### src/rtl/palette_load_seq.sv
// Palette load sequencer: turns palette commands plus a data stream into
// single-half writes, wrapping burst loads and a full-palette clear.
module palette_load_seq #(
  parameter int DATA_W = 16,
  parameter int SLOT_W = 5
) (
  input  logic              clk,
  input  logic              rst,
  input  logic [15:0]       cmd,
  input  logic              cmd_valid,
  output logic              cmd_ready,
  input  logic [DATA_W-1:0] data,
  input  logic              data_valid,
  output logic              data_ready,
  output logic              pal_we,
  output logic [SLOT_W-1:0] pal_slot,
  output logic              pal_rgb,
  output logic [DATA_W-1:0] pal_wdata,
  output logic              busy,
  output logic              done
);

  localparam int CNT_W = SLOT_W + 1;
  localparam logic [4:0] OP_WRITE = 5'b10011;
  localparam logic [4:0] OP_BURST = 5'b10100;
  localparam logic [4:0] OP_CLEAR = 5'b11111;

  typedef enum logic [1:0] {
    ST_IDLE   = 2'd0,
    ST_SINGLE = 2'd1,
    ST_BURST  = 2'd2,
    ST_CLEAR  = 2'd3
  } state_t;

  state_t            state_q, state_d;
  logic [SLOT_W-1:0] slot_q, slot_d;
  logic              rgb_q, rgb_d;
  logic [CNT_W-1:0]  colours_q, colours_d;
  logic              pal_we_q, pal_we_d;
  logic [SLOT_W-1:0] pal_slot_q, pal_slot_d;
  logic              pal_rgb_q, pal_rgb_d;
  logic [DATA_W-1:0] pal_wdata_q, pal_wdata_d;
  logic              done_q, done_d;
  logic              data_fire;

  assign cmd_ready  = (state_q == ST_IDLE);
  assign data_ready = (state_q == ST_SINGLE) || (state_q == ST_BURST);
  assign busy       = (state_q != ST_IDLE);
  assign data_fire  = data_valid && data_ready;

  assign pal_we    = pal_we_q;
  assign pal_slot  = pal_slot_q;
  assign pal_rgb   = pal_rgb_q;
  assign pal_wdata = pal_wdata_q;
  assign done      = done_q;

  // Next-state and write-port computation for every operation
  always_comb begin
    state_d     = state_q;
    slot_d      = slot_q;
    rgb_d       = rgb_q;
    colours_d   = colours_q;
    pal_we_d    = 1'b0;
    pal_slot_d  = pal_slot_q;
    pal_rgb_d   = pal_rgb_q;
    pal_wdata_d = pal_wdata_q;
    done_d      = 1'b0;
    case (state_q)
      ST_IDLE: begin
        if (cmd_valid) begin
          case (cmd[15:11])
            OP_WRITE: begin
              state_d = ST_SINGLE;
              slot_d  = cmd[6 +: SLOT_W];
              rgb_d   = cmd[5];
            end
            OP_BURST: begin
              state_d   = ST_BURST;
              slot_d    = cmd[6 +: SLOT_W];
              rgb_d     = 1'b0;
              colours_d = CNT_W'(cmd[4:0]) + CNT_W'(1);
            end
            OP_CLEAR: begin
              state_d = ST_CLEAR;
              slot_d  = {SLOT_W{1'b0}};
              rgb_d   = 1'b0;
            end
            default: state_d = ST_IDLE;
          endcase
        end else begin
          state_d = ST_IDLE;
        end
      end
      ST_SINGLE: begin
        if (data_fire) begin
          pal_we_d    = 1'b1;
          pal_slot_d  = slot_q;
          pal_rgb_d   = rgb_q;
          pal_wdata_d = data;
          done_d      = 1'b1;
          state_d     = ST_IDLE;
        end else begin
          state_d = ST_SINGLE;
        end
      end
      ST_BURST: begin
        if (data_fire) begin
          pal_we_d    = 1'b1;
          pal_slot_d  = slot_q;
          pal_rgb_d   = rgb_q;
          pal_wdata_d = data;
          rgb_d       = ~rgb_q;
          // A colour is complete once its BX half has been written
          if (rgb_q) begin
            slot_d    = slot_q + SLOT_W'(1);
            colours_d = colours_q - CNT_W'(1);
            if (colours_q == CNT_W'(1)) begin
              done_d  = 1'b1;
              state_d = ST_IDLE;
            end else begin
              state_d = ST_BURST;
            end
          end else begin
            state_d = ST_BURST;
          end
        end else begin
          state_d = ST_BURST;
        end
      end
      ST_CLEAR: begin
        pal_we_d    = 1'b1;
        pal_slot_d  = slot_q;
        pal_rgb_d   = rgb_q;
        pal_wdata_d = {DATA_W{1'b0}};
        rgb_d       = ~rgb_q;
        if (rgb_q) begin
          slot_d = slot_q + SLOT_W'(1);
          if (slot_q == {SLOT_W{1'b1}}) begin
            done_d  = 1'b1;
            state_d = ST_IDLE;
          end else begin
            state_d = ST_CLEAR;
          end
        end else begin
          state_d = ST_CLEAR;
        end
      end
      default: state_d = ST_IDLE;
    endcase
  end

  // State, counters and registered palette port
  always_ff @(posedge clk or posedge rst) begin
    if (rst) begin
      state_q     <= ST_IDLE;
      slot_q      <= {SLOT_W{1'b0}};
      rgb_q       <= 1'b0;
      colours_q   <= {CNT_W{1'b0}};
      pal_we_q    <= 1'b0;
      pal_slot_q  <= {SLOT_W{1'b0}};
      pal_rgb_q   <= 1'b0;
      pal_wdata_q <= {DATA_W{1'b0}};
      done_q      <= 1'b0;
    end else begin
      state_q     <= state_d;
      slot_q      <= slot_d;
      rgb_q       <= rgb_d;
      colours_q   <= colours_d;
      pal_we_q    <= pal_we_d;
      pal_slot_q  <= pal_slot_d;
      pal_rgb_q   <= pal_rgb_d;
      pal_wdata_q <= pal_wdata_d;
      done_q      <= done_d;
    end
  end

endmodule

### config.mk
export PLATFORM = asap7
export DESIGN_NAME = palette_load_seq
export DESIGN_NICKNAME = d
export VERILOG_FILES = /design/src/rtl/palette_load_seq.sv
export SDC_FILE = /design/constraint.sdc
export NUM_CORES = 1
export LEC_CHECK = 0
export BUFFER_PORTS_ARGS = -buffer_cell BUFx2_ASAP7_75t_R
export CAP_MARGIN = 20
export CORE_MARGIN = 1
export CORE_UTILIZATION = 50
export CORNER = BC
export DETAILED_ROUTE_END_ITERATION = 16
export PLACE_DENSITY_LB_ADDON = 0.05
export SYNTH_ARGS = -nofsm -noshare
export SYNTH_HDL_FRONTEND = slang
export SYNTH_SLANG_ARGS = --single-unit
### constraint.sdc
# times in ps, capacitances in fF
create_clock -name clk -period 490 [get_ports clk]
set_input_delay 98 -clock clk [delete_from_list [all_inputs] [get_ports clk]]
set_output_delay 98 -clock clk [all_outputs]
set_load 1 [all_outputs]
### asap7_excerpts/config.mk
# Some lines of asap7/config.mk
# A value set with ?= is a default, which the design's own settings replace.
export DONT_USE_CELLS          = *x1p*_ASAP7* *xp*_ASAP7*
export DONT_USE_CELLS          += SDF* ICG*
export IO_PLACER_H             ?= M4
export IO_PLACER_V             ?= M5
export PLACE_DENSITY ?= 0.60
export MIN_ROUTING_LAYER       ?= M2
export MIN_CLK_ROUTING_LAYER   ?= M4
export MAX_ROUTING_LAYER       ?= M7
### asap7_excerpts/tech.lef
# Some lines of asap7/lef/asap7_tech_1x_201209.lef
LAYER M1
  TYPE ROUTING ;
  DIRECTION VERTICAL ;
  PITCH 0.036 ;
  WIDTH 0.018 ;
END M1
LAYER M2
  TYPE ROUTING ;
  DIRECTION HORIZONTAL ;
  WIDTH 0.018 ;
  PITCH 0.045 0.036 ;
END M2
LAYER M3
  TYPE ROUTING ;
  DIRECTION VERTICAL ;
  PITCH 0.036 ;
  WIDTH 0.018 ;
END M3
LAYER M4
  TYPE ROUTING ;
  DIRECTION HORIZONTAL ;
  PITCH 0.048 ;
  WIDTH 0.024 ;
END M4
LAYER M5
  TYPE ROUTING ;
  DIRECTION VERTICAL ;
  PITCH 0.048 ;
  WIDTH 0.024 ;
END M5
LAYER M6
  TYPE ROUTING ;
  DIRECTION HORIZONTAL ;
  PITCH 0.064 ;
  WIDTH 0.032 ;
END M6
LAYER M7
  TYPE ROUTING ;
  DIRECTION VERTICAL ;
  PITCH 0.064 ;
  WIDTH 0.032 ;
  TYPE ROUTING ;
  DIRECTION VERTICAL ;
END M7
# Some lines of asap7/lef/asap7sc7p5t_28_R_1x_220121a.lef
SITE asap7sc7p5t
  CLASS CORE ;
  SIZE 0.054 BY 0.270 ;
END asap7sc7p5t
### asap7_excerpts/setRC.tcl
# Some lines of asap7/setRC.tcl
# kohm/um and fF/um, for estimates until the routed wires are extracted.
set_layer_rc -layer M2 -resistance 4.62311E-02 -capacitance 1.84542E-01
set_layer_rc -layer M3 -resistance 3.63251E-02 -capacitance 1.53955E-01
set_layer_rc -layer M4 -resistance 2.03083E-02 -capacitance 1.89434E-01
set_layer_rc -layer M5 -resistance 1.93005E-02 -capacitance 1.71593E-01
set_layer_rc -layer M6 -resistance 1.18619E-02 -capacitance 1.76146E-01
set_layer_rc -layer M7 -resistance 1.25311E-02 -capacitance 1.47030E-01
set_wire_rc -signal -resistance 3.23151E-02 -capacitance 1.73323E-01
set_wire_rc -clock -resistance 5.13971E-02 -capacitance 1.44549E-01
### asap7_excerpts/cells.lib
/* An excerpt, not the whole library; the values are those that the flow read. Cells: for some kinds
   of gate, the type with the most instances after synthesis of the first run. It also covers part
   of the worst setup path after layout of the first run. Some of that path's arcs have their delay
   table, in full. All files have the units and conditions of the first. Other cells, attributes and
   tables are omitted. */
/* asap7/lib/NLDM/asap7sc7p5t_AO_RVT_FF_nldm_211120.lib.gz */
library (asap7sc7p5t_AO_RVT_FF_nldm_211120) {
  delay_model : table_lookup;
  capacitive_load_unit (1,ff);
  leakage_power_unit : "1pW";
  time_unit : "1ps";
  voltage_unit : "1V";
  input_threshold_pct_fall : 50;
  input_threshold_pct_rise : 50;
  nom_temperature : 0;
  nom_voltage : 0.77;
  output_threshold_pct_fall : 50;
  output_threshold_pct_rise : 50;
  slew_lower_threshold_pct_fall : 10;
  slew_lower_threshold_pct_rise : 10;
  slew_upper_threshold_pct_fall : 90;
  slew_upper_threshold_pct_rise : 90;
  operating_conditions (PVT_0P77V_0C) {
    process : 1;
    temperature : 0;
    voltage : 0.77;
  }
  cell (AO32x1_ASAP7_75t_R) {
    area : 0.11664;
    leakage_power () {
      value : 81.0493;
    }
    pin (Y) {
      direction : output;
      function : "(A1 * A2 * A3) + (B1 * B2)";
    }
    pin (A1) {
      direction : input;
      capacitance : 0.555933;
      rise_capacitance : 0.551033;
      fall_capacitance : 0.555933;
    }
    pin (A2) {
      direction : input;
      capacitance : 0.469737;
      rise_capacitance : 0.469737;
      fall_capacitance : 0.466388;
    }
    pin (A3) {
      direction : input;
      capacitance : 0.517448;
      rise_capacitance : 0.517448;
      fall_capacitance : 0.513832;
    }
    pin (B1) {
      direction : input;
      capacitance : 0.485909;
      rise_capacitance : 0.485159;
      fall_capacitance : 0.485909;
    }
    pin (B2) {
      direction : input;
      capacitance : 0.443089;
      rise_capacitance : 0.443089;
      fall_capacitance : 0.437955;
    }
  }
}
/* asap7/lib/NLDM/asap7sc7p5t_INVBUF_RVT_FF_nldm_220122.lib.gz */
library (asap7sc7p5t_INVBUF_RVT_FF_nldm_211120) {
  cell (INVx1_ASAP7_75t_R) {
    area : 0.04374;
    leakage_power () {
      value : 32.6162;
    }
    pin (Y) {
      direction : output;
      function : "!A";
    }
    pin (A) {
      direction : input;
      capacitance : 0.683716;
      rise_capacitance : 0.683678;
      fall_capacitance : 0.683716;
    }
  }
}
/* asap7/lib/NLDM/asap7sc7p5t_SIMPLE_RVT_FF_nldm_211120.lib.gz */
library (asap7sc7p5t_SIMPLE_RVT_FF_nldm_250407) {
  lu_table_template (delay_template_7x7) {
    variable_1 : input_net_transition;
    variable_2 : total_output_net_capacitance;
  }
  cell (NAND2x1_ASAP7_75t_R) {
    area : 0.08748;
    cell_leakage_power : 73.0228;
    leakage_power () {
      value : 73.0228;
    }
    pin (Y) {
      direction : output;
      function : "(!A) + (!B)";
    }
    pin (A) {
      direction : input;
      capacitance : 1.07898;
      rise_capacitance : 1.07898;
      fall_capacitance : 1.04531;
    }
    pin (B) {
      direction : input;
      capacitance : 1.08055;
      rise_capacitance : 1.07894;
      fall_capacitance : 1.08055;
    }
  }
  cell (XOR2x2_ASAP7_75t_R) {
    area : 0.16038;
    pin (Y) {
      direction : output;
      function : "(A * !B) + (!A * B)";
      timing () {
        related_pin : "A";
        timing_sense : non_unate;
        timing_type : combinational;
        cell_fall (delay_template_7x7) {
          index_1 ("5, 10, 20, 40, 80, 160, 320");
          index_2 ("1.44, 2.88, 5.76, 11.52, 23.04, 46.08, 92.16");
          values ( \
            "18.7489, 21.3266, 25.5636, 32.9249, 46.6309, 73.4954, 126.992", \
            "20.2846, 22.86, 27.0952, 34.4645, 48.1726, 75.0396, 128.57", \
            "23.4707, 26.0325, 30.2648, 37.6291, 51.3328, 78.2185, 131.709", \
            "28.8609, 31.5017, 35.8033, 43.1942, 56.9436, 83.8125, 137.337", \
            "36.4853, 39.239, 43.6695, 51.2201, 65.0607, 91.9903, 145.508", \
            "47.3014, 50.3441, 55.0196, 62.7482, 76.6215, 103.519, 157.153", \
            "63.3813, 66.7317, 71.8856, 79.9796, 93.9777, 120.892, 174.429" \
          );
        }
      }
    }
    pin (A) {
      direction : input;
      capacitance : 0.995826;
      rise_capacitance : 0.918719;
      fall_capacitance : 0.995826;
    }
    pin (B) {
      direction : input;
      capacitance : 1.08174;
      rise_capacitance : 1.08174;
      fall_capacitance : 1.0752;
    }
  }
}
/* asap7/lib/NLDM/asap7sc7p5t_SEQ_RVT_FF_nldm_220123.lib */
library (asap7sc7p5t_SEQ_RVT_FF_nldm_220123) {
  lu_table_template (delay_template_7x7) {
    variable_1 : input_net_transition;
    variable_2 : total_output_net_capacitance;
  }
  cell (DFFASRHQNx1_ASAP7_75t_R) {
    area : 0.37908;
    leakage_power () {
      value : 190.671;
    }
    pin (QN) {
      direction : output;
      function : "IQN";
      timing () {
        related_pin : "CLK";
        timing_sense : non_unate;
        timing_type : rising_edge;
        cell_rise (delay_template_7x7) {
          index_1 ("5, 10, 20, 40, 80, 160, 320");
          index_2 ("0.72, 1.44, 2.88, 5.76, 11.52, 23.04, 46.08");
          values ( \
            "36.9439, 40.4758, 46.3054, 55.9834, 72.4464, 103.23, 163.707", \
            "38.459, 42.001, 47.8334, 57.5094, 74.0094, 104.727, 165.441", \
            "41.1668, 44.7092, 50.5411, 60.2201, 76.7139, 107.432, 168.159", \
            "45.1073, 48.6359, 54.4694, 64.1477, 80.6348, 111.372, 172.001", \
            "50.24, 53.786, 59.6159, 69.2883, 85.7843, 116.456, 177.253", \
            "56.9003, 60.432, 66.263, 75.9417, 92.3965, 123.158, 183.723", \
            "64.9872, 68.507, 74.3301, 83.9773, 100.474, 131.281, 191.669" \
          );
        }
      }
    }
    pin (CLK) {
      direction : input;
      capacitance : 0.503152;
      rise_capacitance : 0.503152;
      fall_capacitance : 0.502958;
    }
    pin (D) {
      direction : input;
      capacitance : 0.623429;
      rise_capacitance : 0.623429;
      fall_capacitance : 0.620511;
    }
    pin (RESETN) {
      direction : input;
      capacitance : 0.802909;
      rise_capacitance : 0.802909;
      fall_capacitance : 0.800303;
    }
    pin (SETN) {
      direction : input;
      capacitance : 1.16446;
      rise_capacitance : 1.16211;
      fall_capacitance : 1.16446;
    }
    ff (IQN,IQNN) {
      clear : "!SETN";
      clocked_on : "CLK";
      next_state : "!D";
      preset : "!RESETN";
    }
  }
}
* After elaboration in Yosys (flattened, before gate mapping)
Index checks and enable logic that the tools add are counted.
** Storage, ports and cells
- Input port bits :: 36
- Output and inout port bits :: 27
- Word-level logic and storage cells :: 79
- Bits in registers :: 38
** Operators by class
- Add/subtract/negate cells :: 3
- Multiplexer cells :: 37
- Reductions and logical operators :: 14
- Bitwise gates (word level) :: 1
- Eq/ne operators :: 15
** Operator list (count)
- 16-bit one-hot mux with 2 select lines :: 1
- 6-bit 2-to-1 mux :: 4
- 5-bit == test (second input constant) :: 4
- 5-bit 2-to-1 mux :: 4
- 5-bit one-hot mux with 2 select lines :: 2
- 16-bit 2-to-1 mux :: 1
- 5-bit one-hot mux with 3 select lines :: 1
- 2-bit 2-to-1 mux :: 6
- 6-bit one-hot mux with 2 select lines :: 1
- 1-bit 2-to-1 mux :: 10
- 2-bit one-hot mux with 4 select lines :: 1
- 4-bit AND reduction :: 2
- 5-bit by 1-bit adder with 6-bit output (second input constant) :: 1
- 6-bit by 1-bit == test with 1-bit output (second input constant) :: 1
- 2-bit != test (second input constant) :: 3
- 3-bit by 2-bit != test with 1-bit output (second input constant) :: 2
- 1-bit one-hot mux with 2 select lines :: 3
- 1-bit one-hot mux with 3 select lines :: 2
- 2-bit one-hot mux with 3 select lines :: 1
- 2-bit nonzero test :: 3
- 2-bit OR reduction :: 3
- 6-bit by 1-bit subtractor with 6-bit output (second input constant) :: 1
- 5-bit by 1-bit adder with 5-bit output (second input constant) :: 1
- 5-bit AND reduction :: 1
- other kinds (9) :: 11

* Longest topological paths before layout
Gate-level depths: netlist of the first run.
- Depth after elaboration :: 5
- Mapped depth :: 7
- Mapped depth without buffers :: 5

* Worst setup path after synthesis of the first run
OpenSTA, ideal clock, no wires.
- Path type :: reg2out
- Start point :: register state_q[1]
- End point :: output port data_ready
- Arrival time :: 127.3 ps
- Required time :: 392.0 ps
- Cell stages (with the launch flop) :: 4
- Path buffers :: 2
- Slack :: 264.7 ps
- Cell sequence :: DFFASRHQNx1 -> BUFx4f -> XOR2x2 -> BUFx2
** On the way
- Longest elaborated chain between the ends :: 2
- Elaborated cells between the ends (all ways) :: 3
- Classes of those cells :: eq/ne (2); reduce/logical (1)
** Ends and longest elaborated chain
- start: declaration :: line 35 : state_t state_q, state_d;
- start signal: assignment :: line 165 : state_q <= state_d;
- 2-bit by 1-bit == test with 1-bit output or 2-bit == test (tied branches) :: line 47 : assign data_ready = (state_q == ST_SINGLE) || (state_q == ST_BURST);
- 1-bit logical OR * :: line 47
- end: declaration :: line 14 : output logic data_ready,
Mark *: on every way between the ends. The rest lies on a longest branch, timed or not.

* Final worst setup path of the first run
Ends and elaborated chain as after synthesis.

* Use of the excerpt's cells after synthesis of the first run
** Instances and area
- INVx1 :: count 44, area of all instances 1.925 um^2
- DFFASRHQNx1 :: count 38, area of all instances 14.405 um^2
- AO32x1 :: count 26, area of all instances 3.033 um^2
- NAND2x1 :: count 13, area of all instances 1.137 um^2
- XOR2x2 :: count 2, area of all instances 0.321 um^2
- types not in the excerpt (29) :: count 96, area of all instances 10.016 um^2
- total :: count 219, area of all instances 30.837 um^2

* Cell delays on the worst setup path of the routed design of the first run
Extracted parasitics: loads include the wires, and delays are computed at the effective capacitance, not at the whole load.
** Start of the path
- Path type :: reg2out
- Launch clock arrival :: 37.6 ps
** Arc by arc
- DFFASRHQNx1 :: timing arc CLK -> QN, transitions rise -> rise, input wire delay 0.0 ps, input transition 24.7 ps, fanout 15, load capacitance 13.34 fF, cell delay 81.5 ps, output arrival 119.0 ps
- XOR2x2 :: timing arc A -> Y, transitions rise -> fall, input wire delay 1.2 ps, input transition 90.2 ps, fanout 17, load capacitance 11.42 fF, cell delay 51.1 ps, output arrival 171.4 ps
- BUFx2 :: timing arc A -> Y, transitions fall -> fall, input wire delay 3.0 ps, input transition 37.6 ps, fanout 1, load capacitance 1.15 fF, cell delay 21.9 ps, output arrival 196.3 ps
** At the end point
- Arrival time :: 196.4 ps
- Required time :: 392.0 ps
- Slack :: 195.6 ps

==> results.yml, run 1 <==
drt:
  wire_per_inst_microns: 1.625
  drt-total-wl_microns: 603
  drtIter0Drc: 66
  ant_nets: 0
  via_per_inst: 6.472
  drc: 0
  vias: 2401
  drt_first_pass_iters: 2
timing:
  finalCriticalPeriod_ps: 294.4
  tightest_slew_ps: 144.2
  drv_slew: 0
  fin_skew_ps: 3.013
  min_period_over_period: 0.6007
  rsz0062_at_grt: "false"
  fin_tns_setup_ps: 0
  fmax_mhz: 3397
  finalHoldViolCount: 0
  setup_viol: 0
  slew_headroom: 0.5492
placement:
  post-dp-hpwl_microns: 459.8
  gp_congestion: 0.5323
  port_buffers: 62
clocking:
  hold_buffers: 0
  postCtsSetupRepairBufs: 0
  clock-sinks: 38
  clockBufferDepth: 2
  cts_buffers: 5
  cts_resized: 0
  tritoncts: "done"
  clockRootBuffer: "BUFx2"
  h-tree-depth: 2
  clk_latency_ps: 38
  clk_pin_slew_ps: 25
job:
  drv_cap: 0
final_layout:
  final_cell_mix: "BUFx2, INVx1, DFFASRHQNx1, TIEHIx1, AO32x1"
  drive_gt1_frac: 0.3429
  regArea_sq_um: 14.41
  fin_nets: 351
  final_util: 0.6540
  final_common_cell: "BUFx2"
  multi_input_area_sq_um: 13.21
  nFillCells: 360
  diodes: 0
  area_growth_pct: 24.68
logic_synthesis:
  avgSynthCellArea_sq_um: 0.1408
  synth_cell_type_count: 34
  synth_top_area_share: 0.4671
  synth.largest_area_cell: "DFFASRHQNx1"
  syn_area_sq_um: 30.84
  netlist_top_cells_area: "DFFASRHQNx1, AO32x1, INVx1"
  yosysSeqAreaShare: 0.4671
  synth_seq_cells: 38
  yosysWarnings: 1
  syn_inst: 219
critical_path:
  rrSetupSlack_ps: 241
  critical_path_class: "reg2out"
  r2r-end: "colours_q[1]$_DFFE_PP0P_"
  cp-endpoint: "data_ready"
  worst_r2r_startpoint: "state_q[1]$_DFF_PP0_"
  cp_cell_sequence: "XOR2x2 -> BUFx2"
  worstSetupStartpointType: "flop"
  startpoint: "state_q[1]$_DFF_PP0_"
  worstPathArrival_ps: 196
  max_stage_delay_ps: 81
  r2r_cells: 5
  required_ps: 392
  cp-end-kind: "output pin"
  crit_slowest_cell: "DFFASRHQNx1"
  crit_path_max_fanout: 17
pwr:
  irDropWorstVdd_v: 0.003436
  p_leak_uw: 0.01741
  powerDensity_nw_per_um2: 15670
global_route:
  grt_pass1_wl_microns: 994
  grt_max_degree: 30
  overflow: 0
  track_usage: 0.07748
  grt_pass1_vias: 2207
floorplanning:
  die_w_microns: 9.853
  floorplan.initialDensity: 0.5246
  die_h_microns: 9.853
  die_area_sq_um: 97.08
  io_pins: 63
  row_count: 28
  core_area_sq_um: 58.79
status:
  run_status: "finished clean"
min_path:
  hold_path_class: "reg2reg"
[cells in the mapped netlist, drive strengths merged]
cell,number
NOR3,2
OR4,2
AO21,9
AO221,1
AO32,26
AOI22,1
NAND2,13
OA21,11
INV,44
AND3,11
TIEHI,1
BUF,11
XOR2,2
OR3,4
AOI21,3
AND5,2
DFFASRHQN,38
NOR2,6
AND4,3
OAI21,8
AO22,1
OR2,4
OA211,4
OA22,2
AND2,8
XNOR2,2
[cell type report]
| class | count | share of cell area |
|---|---|---|
| Tap cell | 56 | 0.04247 |
| Inverter | 44 | 0.05006 |
| Sequential cell | 38 | 0.3747 |
| Tie cell | 38 | 0.04323 |
| Timing Repair Buffer | 63 | 0.1244 |
| Clock buffer | 7 | 0.02162 |
| Multi-Input combinational cell | 125 | 0.3436 |
[worst max-delay path: cells and delay by family (launching register included)]
family / cells / cell delay [ps]
xor+xnor: 1 / 51
flops: 1 / 81
buf+inv: 1 / 22
[layer usage]
metal  up-vias  routed length (microns)  global-route usage
M7           -                        0                   0
M6           0                        0                   0
M5           0                       22             0.02559
M4          26                       65             0.03079
M3         138                      269              0.1405
M2        1323                      245              0.1849
M1         914                        -                   -
[kinds of logic after synthesis]
group,synth area share
XOR/XNOR,0.02080
flip-flops,0.4671
AND/OR/NAND/NOR,0.1664
buffers and inverters,0.1031
AO/OA/AOI/OAI,0.2411
other,0.001418
[flip-flops by register name (all words and copies together) (netlist names)]
name / flops
pal_slot: 5
rgb_q: 1
pal_rgb: 1
state_q: 2
done: 1
pal_wdata: 16
colours_q: 6
pal_we: 1
slot_q: 5
[how the worst min path moves through the flow]
stage | start | to | slack [ps] | cells after the start
floorplan | colours_q[1]$_DFFE_PP0P_ | colours_q[1]$_DFFE_PP0P_ | 47 | 1
global placement | pal_wdata[9]$_DFFE_PP0P_ | pal_wdata[9]$_DFFE_PP0P_ | 46 | 2
detailed placement | pal_wdata[10]$_DFFE_PP0P_ | pal_wdata[10]$_DFFE_PP0P_ | 46 | 2
CTS | pal_wdata[7]$_DFFE_PP0P_ | pal_wdata[7]$_DFFE_PP0P_ | 47 | 2
global route | pal_wdata[10]$_DFFE_PP0P_ | pal_wdata[10]$_DFFE_PP0P_ | 47 | 2
finish | pal_wdata[10]$_DFFE_PP0P_ | pal_wdata[10]$_DFFE_PP0P_ | 47 | 2
[per-stage QoR]
stage,setup WS (ps),std cells,area [sq um],power [uW],hold WS (ps)
2_1_floorplan,264.7,256,32.46,468.7,46.52
4_1_cts,196.6,371,38.45,605.0,46.57
5_1_grt,190.1,371,38.45,625.5,47.25
6_report,195.6,371,38.45,602.3,46.50
3_5_place_dp,200.5,364,37.62,528.3,46.23
3_3_place_gp,201.6,363,37.35,524.7,45.86
[power by group]
| part | leakage (uW) | switching [uW] | internal, uW |
|---|---|---|---|
| Sequential | 0.00437 | 45.0 | 191 |
| Combinational | 0.0124 | 139 | 148 |
| Clock | 0.000674 | 37.6 | 41.4 |
Note: power is estimated with default switching activity, not from simulation.
==> inputs of run 2 (changes only) <==
--- a/config.mk
+++ b/config.mk
@@ -5,10 +5,11 @@
 export SDC_FILE = /design/constraint.sdc
 export NUM_CORES = 1
 export LEC_CHECK = 0
+export ABC_AREA = 1
 export BUFFER_PORTS_ARGS = -buffer_cell BUFx2_ASAP7_75t_R
 export CAP_MARGIN = 20
 export CORE_MARGIN = 1
-export CORE_UTILIZATION = 50
+export CORE_UTILIZATION = 49
 export CORNER = BC
 export DETAILED_ROUTE_END_ITERATION = 16
 export PLACE_DENSITY_LB_ADDON = 0.05
==> constraint.sdc (replaced) <==
# times in ps, capacitances in fF
create_clock -name clk -period 260 [get_ports clk]
set_input_delay 52 -clock clk [delete_from_list [all_inputs] [get_ports clk]]
set_output_delay 52 -clock clk [all_outputs]
set_load 1 [all_outputs]
==> results.yml, run 2 <==
drt:
  detail_route.wirelength.m2_microns: 265
  drt-total-wl_microns: 628
  via_per_inst: 5.933
  route.m4.wl_microns: 56
  route.m3.wl_microns: 276
  drt_first_pass_iters: 3
  drtIter0Drc: 31
  drc: 0
  wire_per_inst_microns: 1.506
  ant_nets: 0
  vias: 2474
timing:
  rsz0062_at_grt: "false"
  setup_viol: 0
  finalHoldViolCount: 0
  fmax_mhz: 4269
  fin_skew_ps: 4.072
  slew_headroom: 0.7317
  min_period_over_period: 0.9010
  finalCriticalPeriod_ps: 234.3
  fin_tns_setup_ps: 0
  tightest_slew_ps: 85.85
  drv_slew: 0
logic_synthesis:
  synth.largest_area_cell: "DFFASRHQNx1"
  syn_inst: 252
  synth_most_common_cell: "INVx1"
  synth_top_cells_by_count: "INVx1, DFFASRHQNx1, NAND2x1, OAI21x1, NOR2x1"
  yosysWarnings: 1
  yosysSeqAreaShare: 0.4229
  avgSynthCellArea_sq_um: 0.1352
  synth_top_area_share: 0.4229
  synth_seq_cells: 38
  syn_area_sq_um: 34.06
  synthFlopType: "DFFASRHQNx1"
  netlist_top_cells_area: "DFFASRHQNx1, OAI21x1, NAND2x1"
  synth_cell_type_count: 31
  async_flop_share: 1.000
floorplanning:
  floorplan.initialDensity: 0.5089
  row_count: 30
  die_area_sq_um: 106.9
  die_w_microns: 10.34
  die_h_microns: 10.34
  core_area_sq_um: 66.92
  io_pins: 63
final_layout:
  regArea_sq_um: 14.41
  fin_nets: 392
  largest_register_ffs: 16
  area_growth_pct: 24.49
  final_common_cell: "BUFx2"
  final_cell_mix: "BUFx2, INVx1, DFFASRHQNx1, TIEHIx1, NAND2x1"
  drive_gt1_frac: 0.3109
  diodes: 0
  multi_input_area_sq_um: 16.49
  nFillCells: 404
clocking:
  clockRootBuffer: "BUFx2"
  tritoncts: "done"
  clock-sinks: 38
  hold_buffers: 0
  clockBufferDepth: 2
  postCtsSetupRepairBufs: 0
  h-tree-depth: 2
  cts_buffers: 5
  clk_pin_slew_ps: 28
  clk_latency_ps: 39
  cts_resized: 0
placement:
  gp_congestion: 0.5579
  post-dp-hpwl_microns: 500.3
  port_buffers: 62
pwr:
  powerDensity_nw_per_um2: 28440
  irDropWorstVdd_v: 0.006146
  p_leak_uw: 0.01981
  design_power_total_uw: 1206
critical_path:
  required_ps: 208
  max_stage_delay_ps: 67
  crit_slowest_cell: "DFFASRHQNx1"
  worstPathArrival_ps: 182
  worstSetupStartpointType: "flop"
  crit_path_max_fanout: 8
  cp_cell_sequence: "BUFx6f -> NAND2x1 -> NAND2x2 -> BUFx2"
  cp-end-kind: "output pin"
  critical_path_class: "reg2out"
  rrSetupSlack_ps: 44
global_route:
  grt_pass1_vias: 2338
  grt_max_degree: 39
  overflow: 0
  track_usage: 0.07523
  grt_pass1_wl_mm: 1.059
min_path:
  hold_path_class: "in2reg"
job:
  drv_cap: 0
status:
  run_status: "finished clean"
[run 2: cells by family after synthesis]
kind of cell / after synthesis / synth area share
flip-flops: 38 / 0.4229
buffers and inverters: 58 / 0.09161
AO/OA/AOI/OAI: 72 / 0.2461
AND/OR/NAND/NOR: 81 / 0.2286
other: 1 / 0.001284
XOR/XNOR: 2 / 0.009418
[run 2: path summary, 6_finish.rpt]
path,startpoint,endpoint,depth (start not counted)
worst min register to register,rgb_q$_DFFE_PP0P_,rgb_q$_DFFE_PP0P_,1
worst min-delay path,data[3],pal_wdata[3]$_DFFE_PP0P_,2
worst max-delay path,state_q[1]$_DFF_PP0_,data_ready,4
min in group asynchronous,rst,pal_we$_DFF_PP0_,3
max in group asynchronous,rst,colours_q[1]$_DFFE_PP0P_,3
worst max register to register,state_q[1]$_DFF_PP0_,colours_q[2]$_DFFE_PP0P_,8
[run 2: power by group]
part	switching [uW]	internal, uW	total (uW)
Sequential	59.5	336	395
Combinational	386	276	662
Clock	76.8	71.9	149
Total	522	684	1210
[run 2: layout make-up]
class,instances,area share
clock inverter,1,0.002063
sequential,38,0.3398
tap,60,0.04127
clock buffer,7,0.01823
timing repair buffer,64,0.1121
tie,38,0.03920
multi-input combinational,155,0.3889
inverter,54,0.05846
[run 2: worst max-delay path: cells and delay by family (launching register included)]
kind	cells	cell delay (ps)
flip-flops	1	67
buffers and inverters	2	43
AND/OR/NAND/NOR	2	31
[run 2: through the flow]
stage	hold WS, ps	cells	util	cell area [sq um]	setup WS (ps)
final	22.94	417	0.6336	42.40	25.74
after global routing	20.59	417	0.6336	42.40	20.50
after CTS	21.72	417	0.6336	42.40	24.61
after detailed placement	42.93	409	0.6207	41.54	50.57
after global placement	43.25	409	0.6207	41.54	52.55
after floorplan	40.43	289	-	35.68	69.56
[run 2: layer usage]
layer | global-route usage | part of all wire | up-vias
M1 | - | - | 972
M6 | 0 | 0 | 0
M4 | 0.02732 | 0.089 | 29
M7 | 0 | 0 | -
M3 | 0.1354 | 0.44 | 137
M2 | 0.1758 | 0.42 | 1336
M5 | 0.03310 | 0.048 | 0
==> inputs of run 3 (changes only) <==
--- a/config.mk
+++ b/config.mk
@@ -12,6 +12,7 @@
 export CORE_UTILIZATION = 49
 export CORNER = BC
 export DETAILED_ROUTE_END_ITERATION = 16
+export MAX_ROUTING_LAYER = M5
 export PLACE_DENSITY_LB_ADDON = 0.05
 export SYNTH_ARGS = -nofsm -noshare
 export SYNTH_HDL_FRONTEND = slang
==> constraint.sdc (replaced) <==
# times in ps, capacitances in fF
create_clock -name clk -period 260 [get_ports clk]
set_input_delay 39 -clock clk [delete_from_list [all_inputs] [get_ports clk]]
set_output_delay 39 -clock clk [all_outputs]
set_load 1 [all_outputs]
==> results.yml, run 3 (synthesis gave the netlist of run 2 again) <==
timing:
  slew_headroom: 0.7185
  tightest_slew_ps: 90.09
  fin_ws_ps: 35.45
  min_period_over_period: 0.8637
  finalHoldViolCount: 0
  setup_viol: 0
  rsz0062_at_grt: "false"
  finalCriticalPeriod_ps: 224.6
  fin_tns_setup_ps: 0
  fmax_mhz: 4453
  fin_skew_ps: 3.687
  drv_slew: 0
critical_path:
  crit_slowest_cell: "DFFASRHQNx1"
  critical_path_class: "reg2out"
  cp-end-kind: "output pin"
  worstSetupStartpointType: "flop"
  max_stage_delay_ps: 64
  required_ps: 221
  worstPathArrival_ps: 186
  crit_path_max_fanout: 8
  cp_cell_sequence: "BUFx3 -> NAND2x1 -> NAND2x2 -> BUFx2"
status:
  run_status: "finished clean"
floorplanning:
  floorplan.initialDensity: 0.5089
  core_area_sq_um: 66.92
  die_area_sq_um: 106.9
  io_pins: 63
  row_count: 30
  die_w_microns: 10.34
  die_h_microns: 10.34
pwr:
  p_sw_uw: 522.4
  p_leak_uw: 0.01947
  internal_power_uw: 642.6
  powerDensity_nw_per_um2: 27680
  swShare: 0.4484
  irDropWorstVdd_v: 0.005175
  p_seq_frac: 0.337
  clockPowerShare: 0.099
  p_comb_frac: 0.564
clocking:
  clk_latency_ps: 40
  clk_pin_slew_ps: 29
  postCtsSetupRepairBufs: 0
  clock-sinks: 38
  clockRootBuffer: "BUFx2"
  cts_buffers: 5
  cts_resized: 0
  hold_buffers: 0
  clockBufferDepth: 2
  tritoncts: "done"
  h-tree-depth: 2
global_route:
  grt_pass1_vias: 2168
  overflow: 0
  grt_max_degree: 39
  track_usage: 0.09467
  grt_pass1_wl_mm: 1.017
drt:
  wire_per_inst_microns: 1.460
  vias: 2378
  drc: 0
  drt-total-wl_microns: 609
  drt_first_pass_iters: 3
  ant_nets: 0
  via_per_inst: 5.703
  drtIter0Drc: 40
placement:
  port_buffers: 62
  gp_congestion: 0.5592
  place_ws_ps: 48.23
  post-dp-hpwl_microns: 489.6
  post_dp_cell_area_sq_um: 41.48
final_layout:
  final_cell_mix: "BUFx2, INVx1, DFFASRHQNx1, TIEHIx1, NAND2x1"
  diodes: 0
  largest_register_ffs: 16
  fin_nets: 392
  area_growth_pct: 23.59
  drive_gt1_frac: 0.3109
  final_util: 0.6290
  finalInstanceArea_sq_um: 42.09
  final_common_cell: "BUFx2"
min_path:
  hold_path_class: "in2reg"
job:
  drv_cap: 0
run 3: worst max-delay path, delay by kind of cell (launching register included):
kind | cells | cell delay, ps
AND/OR/NAND/NOR | 2 | 33
flip-flops | 1 | 64
buffers and inverters | 2 | 47
run 3: power by group through the flow:
stage	registers (uW)	logic [uW]	clock network (uW)
2_1_floorplan	395	550	0
3_3_place_gp	399	660	0
3_5_place_dp	400	661	0
4_1_cts	393	663	117
5_1_grt	399	695	124
6_report	393	657	115
run 3: per-layer routing:
metal  up-vias  GRT usage  routed length [microns]
M1         972          -                        -
M5           0    0.03154                       31
M7           -          -                        0
M4          32    0.02545                       48
M6           0          -                        0
M3         101     0.1193                      262
M2        1273     0.1843                      266
run 3: final cells by class:
cell class | instances | area [sq um]
fill | 396 | 24.83
multi-input combinational | 155 | 16.49
sequential | 38 | 14.41
timing repair buffer | 64 | 4.695
inverter | 54 | 2.479
tap | 60 | 1.750
tie | 38 | 1.662
clock buffer | 5 | 0.3645
clock inverter | 3 | 0.2479
run 3: stage by stage:
stage	power (uW)	std cells	hold slack, ps
after global routing	1218	417	6.146
after detailed placement	1061	409	43.01
after CTS	1174	417	8.101
final	1165	417	9.079
after global placement	1059	409	42.59
after floorplan	944.7	289	40.43
run 3: path summary, 6_finish.rpt:
kind                                 startpoint                        to  slack, ps  cells past startpoint
max in group asynchronous                   rst  colours_q[4]$_DFFE_PP0P_        214                      3
max                        state_q[1]$_DFF_PP0_                data_ready         35                      4
min                                     data[3]  pal_wdata[3]$_DFFE_PP0P_          9                      2
max reg2reg                state_q[1]$_DFF_PP0_  colours_q[2]$_DFFE_PP0P_         42                      8
min reg2reg                   rgb_q$_DFFE_PP0P_         rgb_q$_DFFE_PP0P_         44                      1
min in group asynchronous                   rst   pal_slot[0]$_DFFE_PP0P_         22                      3
